### src/rtl/peribus_timer.sv
// peribus_timer: 16-bit prescaled down-counter timer for the Peribus.
// Four word registers: CTRL, RELOAD, COUNT, STATUS. A held write strobe
// commits exactly once, on its first edge. irq = TF & IE.
module peribus_timer #(
  parameter int                    DATA_WIDTH    = 16,
  parameter int                    PRESCALE_BITS = 4,
  parameter logic [DATA_WIDTH-1:0] RESET_RELOAD  = '0
) (
  input  logic                  clock,
  input  logic                  reset,
  input  logic [1:0]            addr,
  input  logic [DATA_WIDTH-1:0] write_data,
  input  logic                  write_en,
  input  logic                  read_en,
  input  logic                  chipselect,
  output logic [DATA_WIDTH-1:0] read_data,
  output logic                  irq
);

  // The prescaler must reach 2^PS-1 for the largest PS value.
  localparam int PW = (1 << PRESCALE_BITS) - 1;

  logic                     wstb, wstb_q, wr_commit;
  logic                     wr_ctrl, wr_reload, wr_count, wr_status;
  logic                     en_q, en_d, ie_q, ie_d, mode_q, mode_d, tf_q, tf_d;
  logic [PRESCALE_BITS-1:0] ps_q, ps_d;
  logic [DATA_WIDTH-1:0]    reload_q, reload_d, count_q, count_d;
  logic [PW-1:0]            pre_q, pre_d, pre_lim;
  logic                     tick;

  assign wstb      = chipselect & write_en;
  assign wr_commit = wstb & ~wstb_q;
  assign wr_ctrl   = wr_commit && (addr == 2'd0);
  assign wr_reload = wr_commit && (addr == 2'd1);
  assign wr_count  = wr_commit && (addr == 2'd2);
  assign wr_status = wr_commit && (addr == 2'd3);

  assign pre_lim = PW'((32'd1 << ps_q) - 32'd1);
  assign tick    = en_q && (pre_q == pre_lim);
  assign irq     = tf_q & ie_q;

  // Next-state: register writes, prescaler and the prioritised counter update.
  always_comb begin
    en_d     = en_q;
    ie_d     = ie_q;
    mode_d   = mode_q;
    ps_d     = ps_q;
    reload_d = reload_q;
    count_d  = count_q;
    pre_d    = pre_q;
    tf_d     = tf_q;

    if (en_q) pre_d = tick ? '0 : pre_q + PW'(1);

    if (wr_ctrl) begin
      en_d   = write_data[0];
      ie_d   = write_data[1];
      mode_d = write_data[2];
      ps_d   = write_data[4 +: PRESCALE_BITS];
      pre_d  = '0;
    end
    if (wr_reload) reload_d = write_data;
    // W1C comes first so a same-edge timeout below overrides it.
    if (wr_status && write_data[0]) tf_d = 1'b0;

    if (wr_count) begin
      count_d = write_data;
      pre_d   = '0;
    end else if (wr_ctrl && write_data[0] && !en_q) begin
      count_d = reload_q;
    end else if (tick) begin
      if (count_q != '0) begin
        count_d = count_q - DATA_WIDTH'(1);
      end else begin
        tf_d = 1'b1;
        if (!mode_q)      count_d = reload_q;
        // An explicit CTRL write on the expiry edge keeps its EN value.
        else if (!wr_ctrl) en_d   = 1'b0;
      end
    end
  end

  // State registers with asynchronous reset.
  always_ff @(posedge clock or posedge reset) begin
    if (reset) begin
      wstb_q   <= 1'b0;
      en_q     <= 1'b0;
      ie_q     <= 1'b0;
      mode_q   <= 1'b0;
      ps_q     <= '0;
      reload_q <= RESET_RELOAD;
      count_q  <= '0;
      pre_q    <= '0;
      tf_q     <= 1'b0;
    end else begin
      wstb_q   <= wstb;
      en_q     <= en_d;
      ie_q     <= ie_d;
      mode_q   <= mode_d;
      ps_q     <= ps_d;
      reload_q <= reload_d;
      count_q  <= count_d;
      pre_q    <= pre_d;
      tf_q     <= tf_d;
    end
  end

  // Combinational read mux; zero unless selected for read.
  always_comb begin
    read_data = '0;
    if (chipselect && read_en) begin
      case (addr)
        2'd0:    read_data = DATA_WIDTH'({ps_q, 1'b0, mode_q, ie_q, en_q});
        2'd1:    read_data = reload_q;
        2'd2:    read_data = count_q;
        default: read_data = DATA_WIDTH'({en_q, tf_q});
      endcase
    end
  end

endmodule

### config.mk
export PLATFORM = ihp-sg13g2
export DESIGN_NAME = peribus_timer
export DESIGN_NICKNAME = d
export VERILOG_FILES = /design/src/rtl/peribus_timer.sv
export SDC_FILE = /design/constraint.sdc
export NUM_CORES = 1
export LEC_CHECK = 0
export ABC_AREA = 1
export ABC_CLOCK_PERIOD_IN_PS = 1920
export BUFFER_PORTS_ARGS = -buffer_cell sg13g2_buf_2
export CORE_AREA = 20 20 184 187
export CTS_CLUSTER_DIAMETER = 120
export DETAILED_ROUTE_END_ITERATION = 10
export DIE_AREA = 0 0 204 207
export GPL_TIMING_DRIVEN = 0
export PLACE_DENSITY_LB_ADDON = 0.15
export SLEW_MARGIN = 0
export SYNTH_ARGS = -nofsm -noshare
export SYNTH_HDL_FRONTEND = slang
export SYNTH_SLANG_ARGS = --single-unit
### constraint.sdc
create_clock -name clock -period 1.92 [get_ports clock]
set_input_delay 0.288 -clock clock [delete_from_list [all_inputs] [get_ports clock]]
set_output_delay 0.288 -clock clock [all_outputs]
set_load 0.01 [all_outputs]
### Word level (Yosys, flattened, before mapping)

Cells that the tools add are included.
Widths: inputs -> output; s select.

* register bits: 56
* bits in latches: 0
* RAM bits: 0
* bits in read-only memories: 0
* input bits: 23
* output and inout port bits: 17
* word-level logic and storage cells: 60
* memories kept: 0

* add/sub/neg operators: 3
* multiply operators: 0
* divide/modulo/power cells: 0
* order comparisons: 0
* equality and inequality tests: 5
* shift operators: 1
* multiplexer cells: 23
* bitwise gates (word level): 4
* reduce and logical (&&, ||, !) cells: 15

Operators by type and width (count)
* $mux 16: 6
* $mux 15: 4
* $pmux 16 s3: 1
* $reduce_bool 16->1: 1
* $sub 16x1->16 const B: 1
* $add 15x1->15 const B: 1
* $eq 15x15->1: 1
* $shl 1x4->15 const A: 1
* $sub 15x1->15 const B: 1
* $mux 1: 12
* $logic_and 1x1->1: 9
* $reduce_bool 3->1: 2
* $eq 2x2->1 const B: 2
* $ne 4x2->1 const B: 1
* $and 1x1->1: 3
* $eq 2x1->1 const B: 1
* $logic_not 2->1: 1
* $reduce_and 2->1: 1
* $logic_not 1->1: 1
* $not 1->1: 1

### Longest topological paths before layout

Gate-level depths: netlist of the first run.

* depth in word-level cells: 10
* mapped depth: 15
* depth with buffers taken out: 14

### Worst setup path after synthesis of the first run

Ideal clock, no wire load.

* kind: register -> register
* from: register count_q[1]
* to: register count_q[9]
* setup time: 0.116 ns
* arrival time: 1.612 ns
* required time: 1.804 ns
* slack: 0.192 ns
* cell stages (with the launch flop): 15
* path buffers: 1
* period minus slack after synthesis: 1.728 ns
* path through: dfrbpq_1 -> nor2_2 -> nand4_1 -> nor3_2 -> nand3_1 -> nor3_2 -> nand3_1 -> nor3_2 -> nand3_1 -> nand2_2 -> nand2_2 -> inv_4 -> buf_16 -> nand2_2 -> nand2_2

* cells in the longest elaborated chain, start to end: 5
* elaborated cells between the ends (all ways): 8
* those cells by class: add/sub (1); eq/ne (1); mux (4); reduce/logical (2)

RTL lines
* from (decl): line 27 `logic [DATA_WIDTH-1:0] reload_q, reload_d, count_q, count_d;`
* from (signal assigned): line 102 `count_q <= count_d;`
* $sub 16x1->16 / $reduce_bool 16->1 (equally long branches): line 73, 72
* $mux 16: line 72 `if (count_q != '0) begin`
* $mux 16: line 71 `end else if (tick) begin`
* $mux 16: line 69 `end else if (wr_ctrl && write_data[0] && !en_q) begin`
* $mux 16: line 66 `if (wr_count) begin`

Parallel ways exist; a longest one is shown, timed or not. The select of a mux whose other input is x is not followed.
A chain may end at the register's enable or synchronous reset.

### Worst setup path after layout of the first run

* from: register count_q[1]
* to: register count_q[13]

Same word-level chain as after synthesis.

==> flow_summary.json, run 1 <==
{
  "grt.overflow.total": 0,
  "max-clock-path-buffers": 2,
  "slew_viol_final": 0,
  "initial_utilization_pct": 24.8,
  "final.hold.worst_slack_ns": 0.278,
  "ys_seq_area_share_pct": 41.6,
  "floorplan.tapcells": 0,
  "drc": 0,
  "area.growth.synth_to_final_pct": 18.4,
  "drt-metal2-wl_mm": 8.87,
  "cellPowerDensity_nw_per_um2": 518,
  "setup_viol": 1,
  "diodes_inserted": 0,
  "critical-path-max-stage-delay_ns": 0.19,
  "fmaxAchievable_ghz": 0.517,
  "synth_top_cells_by_area": "dfrbpq_1, nand2_1, nor2_1",
  "io_buffer_count": 38,
  "synth_largest_area_cell": "dfrbpq_1",
  "dr_wl_metal4_um": 340,
  "max-vdd-ir-drop_mv": 10.1,
  "via_count_of_the_first_global_routing_pass": 3717,
  "post_synth_instance_area_sq_um": 6600,
  "floorplan.rows": 43,
  "yosys_warnings": 1,
  "timing.critical_path.arrival_ns": 2.01,
  "core_region_area_sq_um": 26600,
  "synth_nets": 518,
  "critPathKind": "reg -> reg",
  "pre_cts_slack_ns": -0.631,
  "dp.final_hpwl_mm": 13.4,
  "hold_viol_final": 0,
  "globalplace.congestion": 0.503,
  "detail_route.wl_per_cell_um": 29.7,
  "clk_pin_slew_worst_paths_ns": 0.03,
  "worst-slew-pin-transition_ns": 0.417,
  "fp.dieArea_sq_um": 42200,
  "layout_worst_path_cycle_share_pct": 101,
  "rsz0062_at_grt": "yes",
  "detail_route.iter0.violations": 157,
  "maxUsedRoutingLayer": "Metal4",
  "maximum_capacitance_violations": 0,
  "critical_path.slowest_cell": "dfrbpq_2",
  "tns_ns": -0.0135,
  "die_y_um": 207,
  "violated_checks": "setup timing",
  "timing.critical_path.from_type": "flip-flop",
  "cp_data_required_time_ns": 1.99,
  "detail_route.wirelength_mm": 17.8,
  "maximum_fanout_along_the_worst_path": 4,
  "die_x_um": 204,
  "post_synth_most_frequent_cells": "nand2_1, nor2_1, inv_1",
  "slew_headroom_pct": 83.4,
  "worstHoldPathType": "in -> reg",
  "timing.clock.skew_ns": 0.00188,
  "post-synth-top-count-cell": "nand2_1",
  "cells_after_synth": 495,
  "stdcell_count": 598,
  "post_route_cells_drive_above_1_share_pct": 19.6,
  "syn-mean-instance-area_sq_um": 13.3,
  "maximum_number_of_pins_on_one_net_before_global_route_repair": 9,
  "setup.worst_path.end_class": "flip-flop",
  "place.detailed.instances": 558,
  "fillerInstances": 1864,
  "number_of_nets_at_the_end_of_the_flow": 623,
  "outcome": "finished, violations left",
  "cts.sinks": 56,
  "io_pins": 40,
  "ys_types": 27,
  "total_clock_buffers_created_by_cts": 9,
  "cts.root.buffer_cell": "buf_8",
  "tritoncts": "done",
  "worstPathCellList": "nor2_2 > nand4_1 > buf_4 > nor3_2 > nand3_1 > nor3_2 > nand3_1 > buf_1 > buf_1 > buf_1 > buf_1 > buf_1 > buf_1 > buf_1 > xnor2_1 > nand3_1 > nand3_1 > nand2_1 > nand2_2",
  "metal3RoutedLength_mm": 8.55,
  "first_pass_grt_wire_length_mm": 26.4,
  "area_share_of_the_leading_cell_type_in_the_synthesized_netlist_pct": 41.6,
  "detail_route.first_pass.iterations": 4,
  "power.static_leakage_uw": 1.20,
  "synth_seq_cells": 56,
  "fanout_violations": 0,
  "dominantRegCellSynth": "dfrbpq_1",
  "grt_util_all_layers_pct": 5.71,
  "cts_hold_buf": 0,
  "final_period_minus_worst_setup_slack_ns": 1.93,
  "crit_path_frequent_cell": "buf_1",
  "detail-route-antenna-nets": 0,
  "routed_via_density": 5.99,
  "number_of_antenna_violations_at_the_first_check_in_global_routing": 0,
  "fin_ws_ns": -0.0135,
  "clkLatencyLatePin_ns": 0.19,
  "route.vias.total": 3581,
  "htree_levels": 3
}
[final cells by class]
class / instances / area (sq um) / share of cell area [%]
plain buffers: 19 / 227 / 2.90
inverters: 60 / 337 / 4.32
flip-flops and latches: 56 / 2750 / 35.2
clock buffers: 9 / 212 / 2.72
multi-input cells: 359 / 3400 / 43.5
repair buffers: 95 / 885 / 11.3
[flip-flops by register name (all words and copies together) (netlist names)]
name / flops
pre_q: 15
wstb_q: 1
count_q: 16
en_q: 1
mode_q: 1
ps_q: 4
ie_q: 1
tf_q: 1
reload_q: 16
[critical path: cells and delay by family (launching register included)]
| kind | cells | cell delay (ns) |
|---|---|---|
| and+or+nand+nor | 10 | 0.91 |
| DFF | 1 | 0.19 |
| buffers and inverters | 8 | 0.62 |
| xor gates and xnor gates | 1 | 0.09 |
[cells by family (layout without fill, tap and decap cells)]
kind of cell	count (synthesis)	in the layout	synth area share [%]
mux	13	13	3.58
buf+inv	80	183	8.20
simple gates	259	259	32.9
compound gates	72	72	10.4
xor+xnor	15	15	3.30
flops	56	56	41.6
[layer usage]
metal | vias up | global-route usage [%]
Metal4 | 0 | 0
Metal3 | 61 | 10.2
Metal2 | 1639 | 12.9
Metal1 | 1881 | -
Metal5 | - | 0
[per-stage QoR]
stage	area (sq um)	util, %	total power [uW]
after CTS	7600	28.6	4010
after detailed placement	7120	26.8	3240
final	7810	29.4	4050
after global routing	7810	29.4	4270
after floorplan	6600	-	2960
after global placement	6940	26.1	3230
[what timing repair did]
action / CTS / global route
setup buffers: 24 / 9
gates resized for setup: 19 / 28
cloned: 0 / 0
setup endpoints to repair: 29 / 28
pin swaps: 13 / 25
[path summary, 6_finish.rpt]
check                       startpoint          end  slack, ns  depth (start not counted)
max in group asynchronous        reset     pre_q[0]       0.80                          5
min reg2reg                reload_q[0]  reload_q[0]       0.31                          2
max reg2reg                 count_q[1]  count_q[13]      -0.01                         19
max                         count_q[1]  count_q[13]      -0.01                         19
min                           write_en       wstb_q       0.28                          3
min in group asynchronous        reset  reload_q[5]       0.53                          3
[report_power, final]
part	total, uW	switching [uW]	internal [uW]
logic	1170	633	534
registers	2220	216	2010
clock network	657	310	346
[placed cells by master, fill, tap and decap left out]
cell	count
and2_1	1
nand2_1	76
buf_8	13
nand2_2	33
nor4_2	1
inv_1	56
nand4_1	6
buf_2	42
o21ai_1	17
xnor2_1	14
buf_16	3
mux2_1	13
nor2_2	6
dfrbpq_1	52
nor2_1	60
buf_4	4
nand2b_1	1
nor4_1	2
nand3_1	47
dfrbpq_2	4
xor2_1	1
nor2b_1	1
inv_2	3
nor3_1	17
nand3b_1	1
a22oi_1	19
buf_1	61
inv_4	1
nor3_2	7
a21oi_1	36
No activity file was read; power rests on OpenSTA's default activity.
==> inputs of run 2 (changes only) <==
--- a/config.mk
+++ b/config.mk
@@ -7,13 +7,14 @@
 export LEC_CHECK = 0
 export ABC_AREA = 1
 export ABC_CLOCK_PERIOD_IN_PS = 1920
-export BUFFER_PORTS_ARGS = -buffer_cell sg13g2_buf_2
+export BUFFER_PORTS_ARGS = -buffer_cell sg13g2_buf_4
 export CORE_AREA = 20 20 184 187
 export CTS_CLUSTER_DIAMETER = 120
 export DETAILED_ROUTE_END_ITERATION = 10
 export DIE_AREA = 0 0 204 207
 export GPL_TIMING_DRIVEN = 0
 export PLACE_DENSITY_LB_ADDON = 0.15
+export RECOVER_POWER = 25
 export SLEW_MARGIN = 0
 export SYNTH_ARGS = -nofsm -noshare
 export SYNTH_HDL_FRONTEND = slang
==> run 2 against run 1 <==
The flow now finishes without violations. Hold slack worse by 0.0094 ns. Maximum frequency up 2.1%. Combinational power up 15%. Via count up 7.8%. Core utilization up 1.9 points. Total power up 4.6%. First-iteration DRC count up 45%.
==> flow_summary.json, run 2 (synthesized netlist as in run 1, its figures left out) <==
{
  "post_route_cells_drive_above_1_share_pct": 16.4,
  "slew_viol_final": 0,
  "share_comb_of_total_power_pct": 32.0,
  "power.static_leakage_uw": 1.17,
  "via_count_of_the_first_global_routing_pass": 3983,
  "drc": 0,
  "number_of_nets_at_the_end_of_the_flow": 672,
  "floorplan.tapcells": 0,
  "area.growth.synth_to_final_pct": 26.0,
  "final_period_minus_worst_setup_slack_ns": 1.89,
  "grt.overflow.total": 0,
  "maximum_capacitance_violations": 0,
  "io_buffer_count": 38,
  "setup_viol": 0,
  "sequential_cell_area_sq_um": 2750,
  "detail_route.wirelength_mm": 18.2,
  "max-clock-path-buffers": 2,
  "biggestRegsByFlops": "count_q (16), reload_q (16), pre_q (15)",
  "initial_utilization_pct": 24.8,
  "power_frac_seq_pct": 52.7,
  "stdcell_count": 647,
  "cellPowerDensity_nw_per_um2": 509,
  "core_region_area_sq_um": 26600,
  "first_pass_grt_wire_length_mm": 27.9,
  "tritoncts": "done",
  "commonest_cells_after_routing_fill_and_taps_aside": "buf_1, nand2_1, nor2_1, inv_1, dfrbpq_1",
  "rsz0062_at_grt": "yes",
  "floorplan.rows": 43,
  "net-switching-power_uw": 1220,
  "share_clk_of_total_power_pct": 15.3,
  "detail_route.first_pass.iterations": 4,
  "layout_worst_path_cycle_share_pct": 98.7,
  "cts_hold_buf": 0,
  "post-route-cell-area_sq_um": 8320,
  "worstHoldPathType": "in -> reg",
  "cts.root.buffer_cell": "buf_8",
  "detail_route.iter0.violations": 228,
  "die_x_um": 204,
  "power.total_uw": 4230,
  "hold_viol_final": 0,
  "clkLatencyLatePin_ns": 0.18,
  "fanout_violations": 0,
  "layout_commonest_cell": "buf_1",
  "maximum_number_of_pins_on_one_net_before_global_route_repair": 9,
  "tns_ns": 0,
  "fillerInstances": 1833,
  "detail_route.wl_per_cell_um": 28.1,
  "place.detailed.instances": 558,
  "p_int_uw": 3010,
  "timing.critical_path.arrival_ns": 1.96,
  "critPathKind": "reg -> reg",
  "die_y_um": 207,
  "area_of_the_multi_input_gates_sq_um": 3360,
  "timing.clock.skew_ns": 0.00322,
  "io_pins": 40,
  "switching_share_pct": 28.9,
  "diodes_inserted": 0,
  "number_of_antenna_violations_at_the_first_check_in_global_routing": 0,
  "htree_levels": 3,
  "dp.final_hpwl_mm": 13.3,
  "routed_via_density": 5.97,
  "timing.critical_path.from_type": "flip-flop",
  "route.vias.total": 3861,
  "clk_pin_slew_worst_paths_ns": 0.03,
  "slew_headroom_pct": 82.8,
  "globalplace.congestion": 0.503,
  "final.hold.worst_slack_ns": 0.269,
  "setup.worst_path.end_class": "flip-flop",
  "grt_util_all_layers_pct": 5.91,
  "fmaxAchievable_ghz": 0.528,
  "placed_area_sq_um": 7330,
  "fp.dieArea_sq_um": 42200,
  "worst-slew-pin-transition_ns": 0.432,
  "detail-route-antenna-nets": 0,
  "maximum_fanout_along_the_worst_path": 8,
  "max-vdd-ir-drop_mv": 5.76,
  "cts.sinks": 56,
  "total_clock_buffers_created_by_cts": 9,
  "cp_data_required_time_ns": 1.98,
  "outcome": "complete, no violations"
}
run 2: changes by cell type in the layout (fill, tap and decap cells not counted), moves of 2 or more:
cell and delta:
dlygate4sd2_1 +2, buf_4 +35, nor2_1 +2, buf_1 +49, nor2_2 -2, nand2_2 -9, buf_2 -36, nand2_1 +9
run 2: cell type report:
| cell class | count | area share [%] |
|---|---|---|
| buffer | 18 | 2.33 |
| timing repair buffer | 145 | 17.6 |
| multi-input combinational | 359 | 40.4 |
| inverter | 60 | 4.08 |
| clock buffer | 9 | 2.55 |
| sequential | 56 | 33.1 |
run 2: what timing repair did:
item,CTS,global route
setup endpoints to repair,28,32
pin swaps,17,28
resized for setup,22,14
endpoints found under the hold margin,0,0
setup buffers,87,11
run 2: per-stage QoR:
stage	util (%)	setup slack, ns
after floorplan	-	0.192
after global placement	26.9	-0.281
after detailed placement	27.6	-0.603
after CTS	31.0	-0.0108
after global routing	31.3	-0.117
final	31.3	0.0254
run 2: layer usage:
metal / routed length, um / up-vias / part of all wire (%) / track usage [%]
Metal5: 18 / - / 0.099 / 0
Metal3: 8360 / 110 / 46 / 9.85
Metal1: - / 1977 / - / -
Metal2: 9170 / 1770 / 50 / 14.0
Metal4: 645 / 4 / 3.5 / 0.319
run 2: power groups by stage:
stage | combinational [uW] | clock, uW | sequential [uW]
6_report | 1350 | 649 | 2230
4_1_cts | 1340 | 671 | 2210
3_5_place_dp | 1030 | 0 | 2230
2_1_floorplan | 796 | 0 | 2160
5_1_grt | 1500 | 704 | 2260
3_3_place_gp | 1010 | 0 | 2240
run 2: final timing paths:
path                            startpoint           to  slack [ns]  cells past startpoint
worst max-delay path            count_q[1]   count_q[9]        0.03                     17
worst min-delay path            chipselect       wstb_q        0.27                      3
worst max register to register  count_q[1]   count_q[9]        0.03                     17
worst min register to register  count_q[7]   count_q[7]        0.30                      2
max in group asynchronous            reset     pre_q[9]        0.82                      4
min in group asynchronous            reset  reload_q[9]        0.72                      3
run 2: worst max-delay path, stage by stage, from the launching register on:
cell and delay (ns):
dfrbpq_2 0.19, nor2_2 0.07, nand4_1 0.12, buf_2 0.13, nor3_2 0.09, nand3_1 0.17, nor3_2 0.11, nand3_1 0.10
buf_1 0.10, nor3_2 0.13, nand3_1 0.12, nand2_2 0.10, nand2_2 0.08, inv_4 0.05, buf_16 0.07, buf_16 0.07
nand2_2 0.05, nand2_2 0.03
==> inputs of run 3 (changes only) <==
--- a/config.mk
+++ b/config.mk
@@ -6,7 +6,7 @@
 export NUM_CORES = 1
 export LEC_CHECK = 0
 export ABC_AREA = 1
-export ABC_CLOCK_PERIOD_IN_PS = 1920
+export ABC_CLOCK_PERIOD_IN_PS = 1600
 export BUFFER_PORTS_ARGS = -buffer_cell sg13g2_buf_4
 export CORE_AREA = 20 20 184 187
 export CTS_CLUSTER_DIAMETER = 120
==> constraint.sdc (replaced) <==
create_clock -name clock -period 1.6 [get_ports clock]
set_input_delay 0.24 -clock clock [delete_from_list [all_inputs] [get_ports clock]]
set_output_delay 0.24 -clock clock [all_outputs]
set_load 0.01 [all_outputs]
==> run 3 against run 2 <==
The run now ends with setup timing unresolved. Die area stayed put. Clock skew hardly changed. Hold slack worse by 0.039 ns. Largest cell class unchanged. Sequential power is 20% higher. Highest routed layer is now Metal4.
==> flow_summary.json, run 3 (synthesized netlist as in run 1, its figures left out) <==
{
  "outcome": "finished, violations left",
  "violated_checks": "setup timing",
  "cts.sinks": 56,
  "timing.clock.skew_ns": 0.00366,
  "top_cell_family_by_delay_on_the_critical_path": "simple AND/OR/NAND/NOR gates",
  "maximum_number_of_pins_on_one_net_before_global_route_repair": 9,
  "slew_viol_final": 0,
  "stdcell_count": 664,
  "total_clock_buffers_created_by_cts": 9,
  "setup.reg_to_reg.worst_slack_ns": -0.37,
  "die_x_um": 204,
  "htree_levels": 3,
  "detail-route-antenna-nets": 0,
  "detail_route.wirelength_mm": 18.4,
  "core_region_area_sq_um": 26600,
  "clkLatencyLatePin_ns": 0.18,
  "regToRegStartpoint": "count_q[1]",
  "post_route_cells_drive_above_1_share_pct": 21.1,
  "final_period_minus_worst_setup_slack_ns": 1.97,
  "fanout_violations": 0,
  "max-clock-path-buffers": 2,
  "critical-path-max-stage-delay_ns": 0.19,
  "io_buffer_count": 38,
  "rsz0062_at_grt": "yes",
  "commonest_cells_after_routing_fill_and_taps_aside": "buf_1, nand2_1, nor2_1, inv_1, dfrbpq_1",
  "worst-slew-pin-transition_ns": 0.351,
  "cts_hold_buf": 0,
  "biggestRegsByFlops": "count_q (16), reload_q (16), pre_q (15)",
  "drt-metal2-wl_mm": 9.76,
  "globalplace.congestion": 0.489,
  "fillerInstances": 1823,
  "via_count_of_the_first_global_routing_pass": 3966,
  "cp_data_required_time_ns": 1.67,
  "pre_cts_slack_ns": -0.896,
  "setup.worst_path.start": "count_q[1]",
  "dr_wl_metal4_um": 649,
  "dp.final_hpwl_mm": 13.0,
  "fin_util_pct": 32.6,
  "fmaxAchievable_ghz": 0.508,
  "clk_pin_slew_worst_paths_ns": 0.04,
  "number_of_nets_at_the_end_of_the_flow": 682,
  "io_pins": 40,
  "place.detailed.instances": 559,
  "cts.root.buffer_cell": "buf_8",
  "critPathKind": "reg -> reg",
  "area.growth.synth_to_final_pct": 31.3,
  "metal3RoutedLength_mm": 7.95,
  "layout_commonest_cell": "buf_1",
  "placed_area_sq_um": 7350,
  "final.hold.worst_slack_ns": 0.230,
  "fp.dieArea_sq_um": 42200,
  "maximum_capacitance_violations": 0,
  "initial_utilization_pct": 24.8,
  "critical_path.slowest_cell": "dfrbpq_2",
  "route.vias.total": 3892,
  "timing.critical_path.from_type": "flip-flop",
  "number_of_antenna_violations_at_the_first_check_in_global_routing": 0,
  "floorplan.rows": 43,
  "max-vdd-ir-drop_mv": 26.9,
  "tritoncts": "done",
  "post-route-cell-area_sq_um": 8660,
  "crit_path_frequent_cell": "nand3_1",
  "cp.depth": 18,
  "diodes_inserted": 0,
  "detail_route.iter0.violations": 238,
  "routed_via_density": 5.86,
  "drc": 0,
  "worstHoldPathType": "in -> reg",
  "grt.overflow.total": 0,
  "timing.critical_path.to": "count_q[6]",
  "slew_headroom_pct": 86.0,
  "die_y_um": 207,
  "detail_route.first_pass.iterations": 4,
  "cp.buffers_inverters": 5,
  "timing.critical_path.arrival_ns": 2.04,
  "setup_viol": 18,
  "r2r_end": "count_q[6]",
  "hold_viol_final": 0,
  "grt_util_all_layers_pct": 5.89,
  "power.static_leakage_uw": 1.16,
  "layout_worst_path_cycle_share_pct": 123,
  "cellPowerDensity_nw_per_um2": 604,
  "detail_route.wl_per_cell_um": 27.6,
  "floorplan.tapcells": 0,
  "setup.worst_path.end_class": "flip-flop",
  "worstRegToRegCells": 18,
  "first_pass_grt_wire_length_mm": 27.8,
  "fin_ws_ns": -0.367,
  "maximum_fanout_along_the_worst_path": 8,
  "worstPathCellList": "nor2_2 > buf_1 > nand3_1 > nor3_2 > nand3_1 > buf_1 > nor3_2 > nand3_1 > nor3_2 > nand3_1 > buf_2 > nand2_2 > buf_8 > buf_16 > nand2_1 > nand3_1 > nand2_1 > nand2_2"
}
-- run 3: cell types whose count changed in the layout (fill, tap and decap cells not counted), sizes merged --
cell,before,now
buf,170,187
-- run 3: how the worst min path moves through the flow --
stage	start	end	slack (ns)	cells after the start
floorplan	reload_q[0]	reload_q[0]	0.28	2
global placement	reload_q[0]	reload_q[0]	0.30	2
detailed placement	reload_q[15]	reload_q[15]	0.30	2
CTS	chipselect	wstb_q	0.21	3
global route	write_data[2]	mode_q	0.22	3
finish	write_data[2]	mode_q	0.23	3
-- run 3: layout make-up --
type,count,area [sq um],share of cell area [%]
inverters,60,348,4.02
repair buffers,156,1620,18.7
flip-flops and latches,56,2760,31.8
plain buffers,17,229,2.64
multi-input cells,359,3450,39.8
clock buffers,16,263,3.04
-- run 3: timing repair --
action,4_1_cts,5_1_grt
pin swaps,36,32
endpoints found under the setup margin,43,33
setup buffers,98,19
gates resized for setup,42,30
-- run 3: where the power goes --
part / switching [uW] / internal, uW
Clock: 389 / 465
Combinational: 871 / 824
Sequential: 267 / 2410
Total: 1530 / 3700
-- run 3: worst register-to-register path: stages (launching register included) --
cell and delay (ns):
dfrbpq_2 0.19, nor2_2 0.08, buf_1 0.09, nand3_1 0.13
nor3_2 0.12, nand3_1 0.12, buf_1 0.10, nor3_2 0.09
nand3_1 0.15, nor3_2 0.13, nand3_1 0.11, buf_2 0.12
nand2_2 0.06, buf_8 0.09, buf_16 0.07, nand2_1 0.05
nand3_1 0.04, nand2_1 0.08, nand2_2 0.04
-- run 3: per-stage QoR --
step                power (uW)  TNS [ns]
CTS                       5140     -4.70
finish                    5230     -6.03
detailed placement        3920    -17.37
global placement          3900    -35.53
global route              5540     -8.36
floorplan                 3560     -1.38
-- run 3: metal layers --
layer | GRT usage, % | vias to the layer above | share of wire (%)
Metal3 | 9.23 | 99 | 43
Metal1 | - | 2001 | -
Metal2 | 14.9 | 1792 | 53
Metal5 | 0 | - | 0
Metal4 | 0.149 | 0 | 3.5
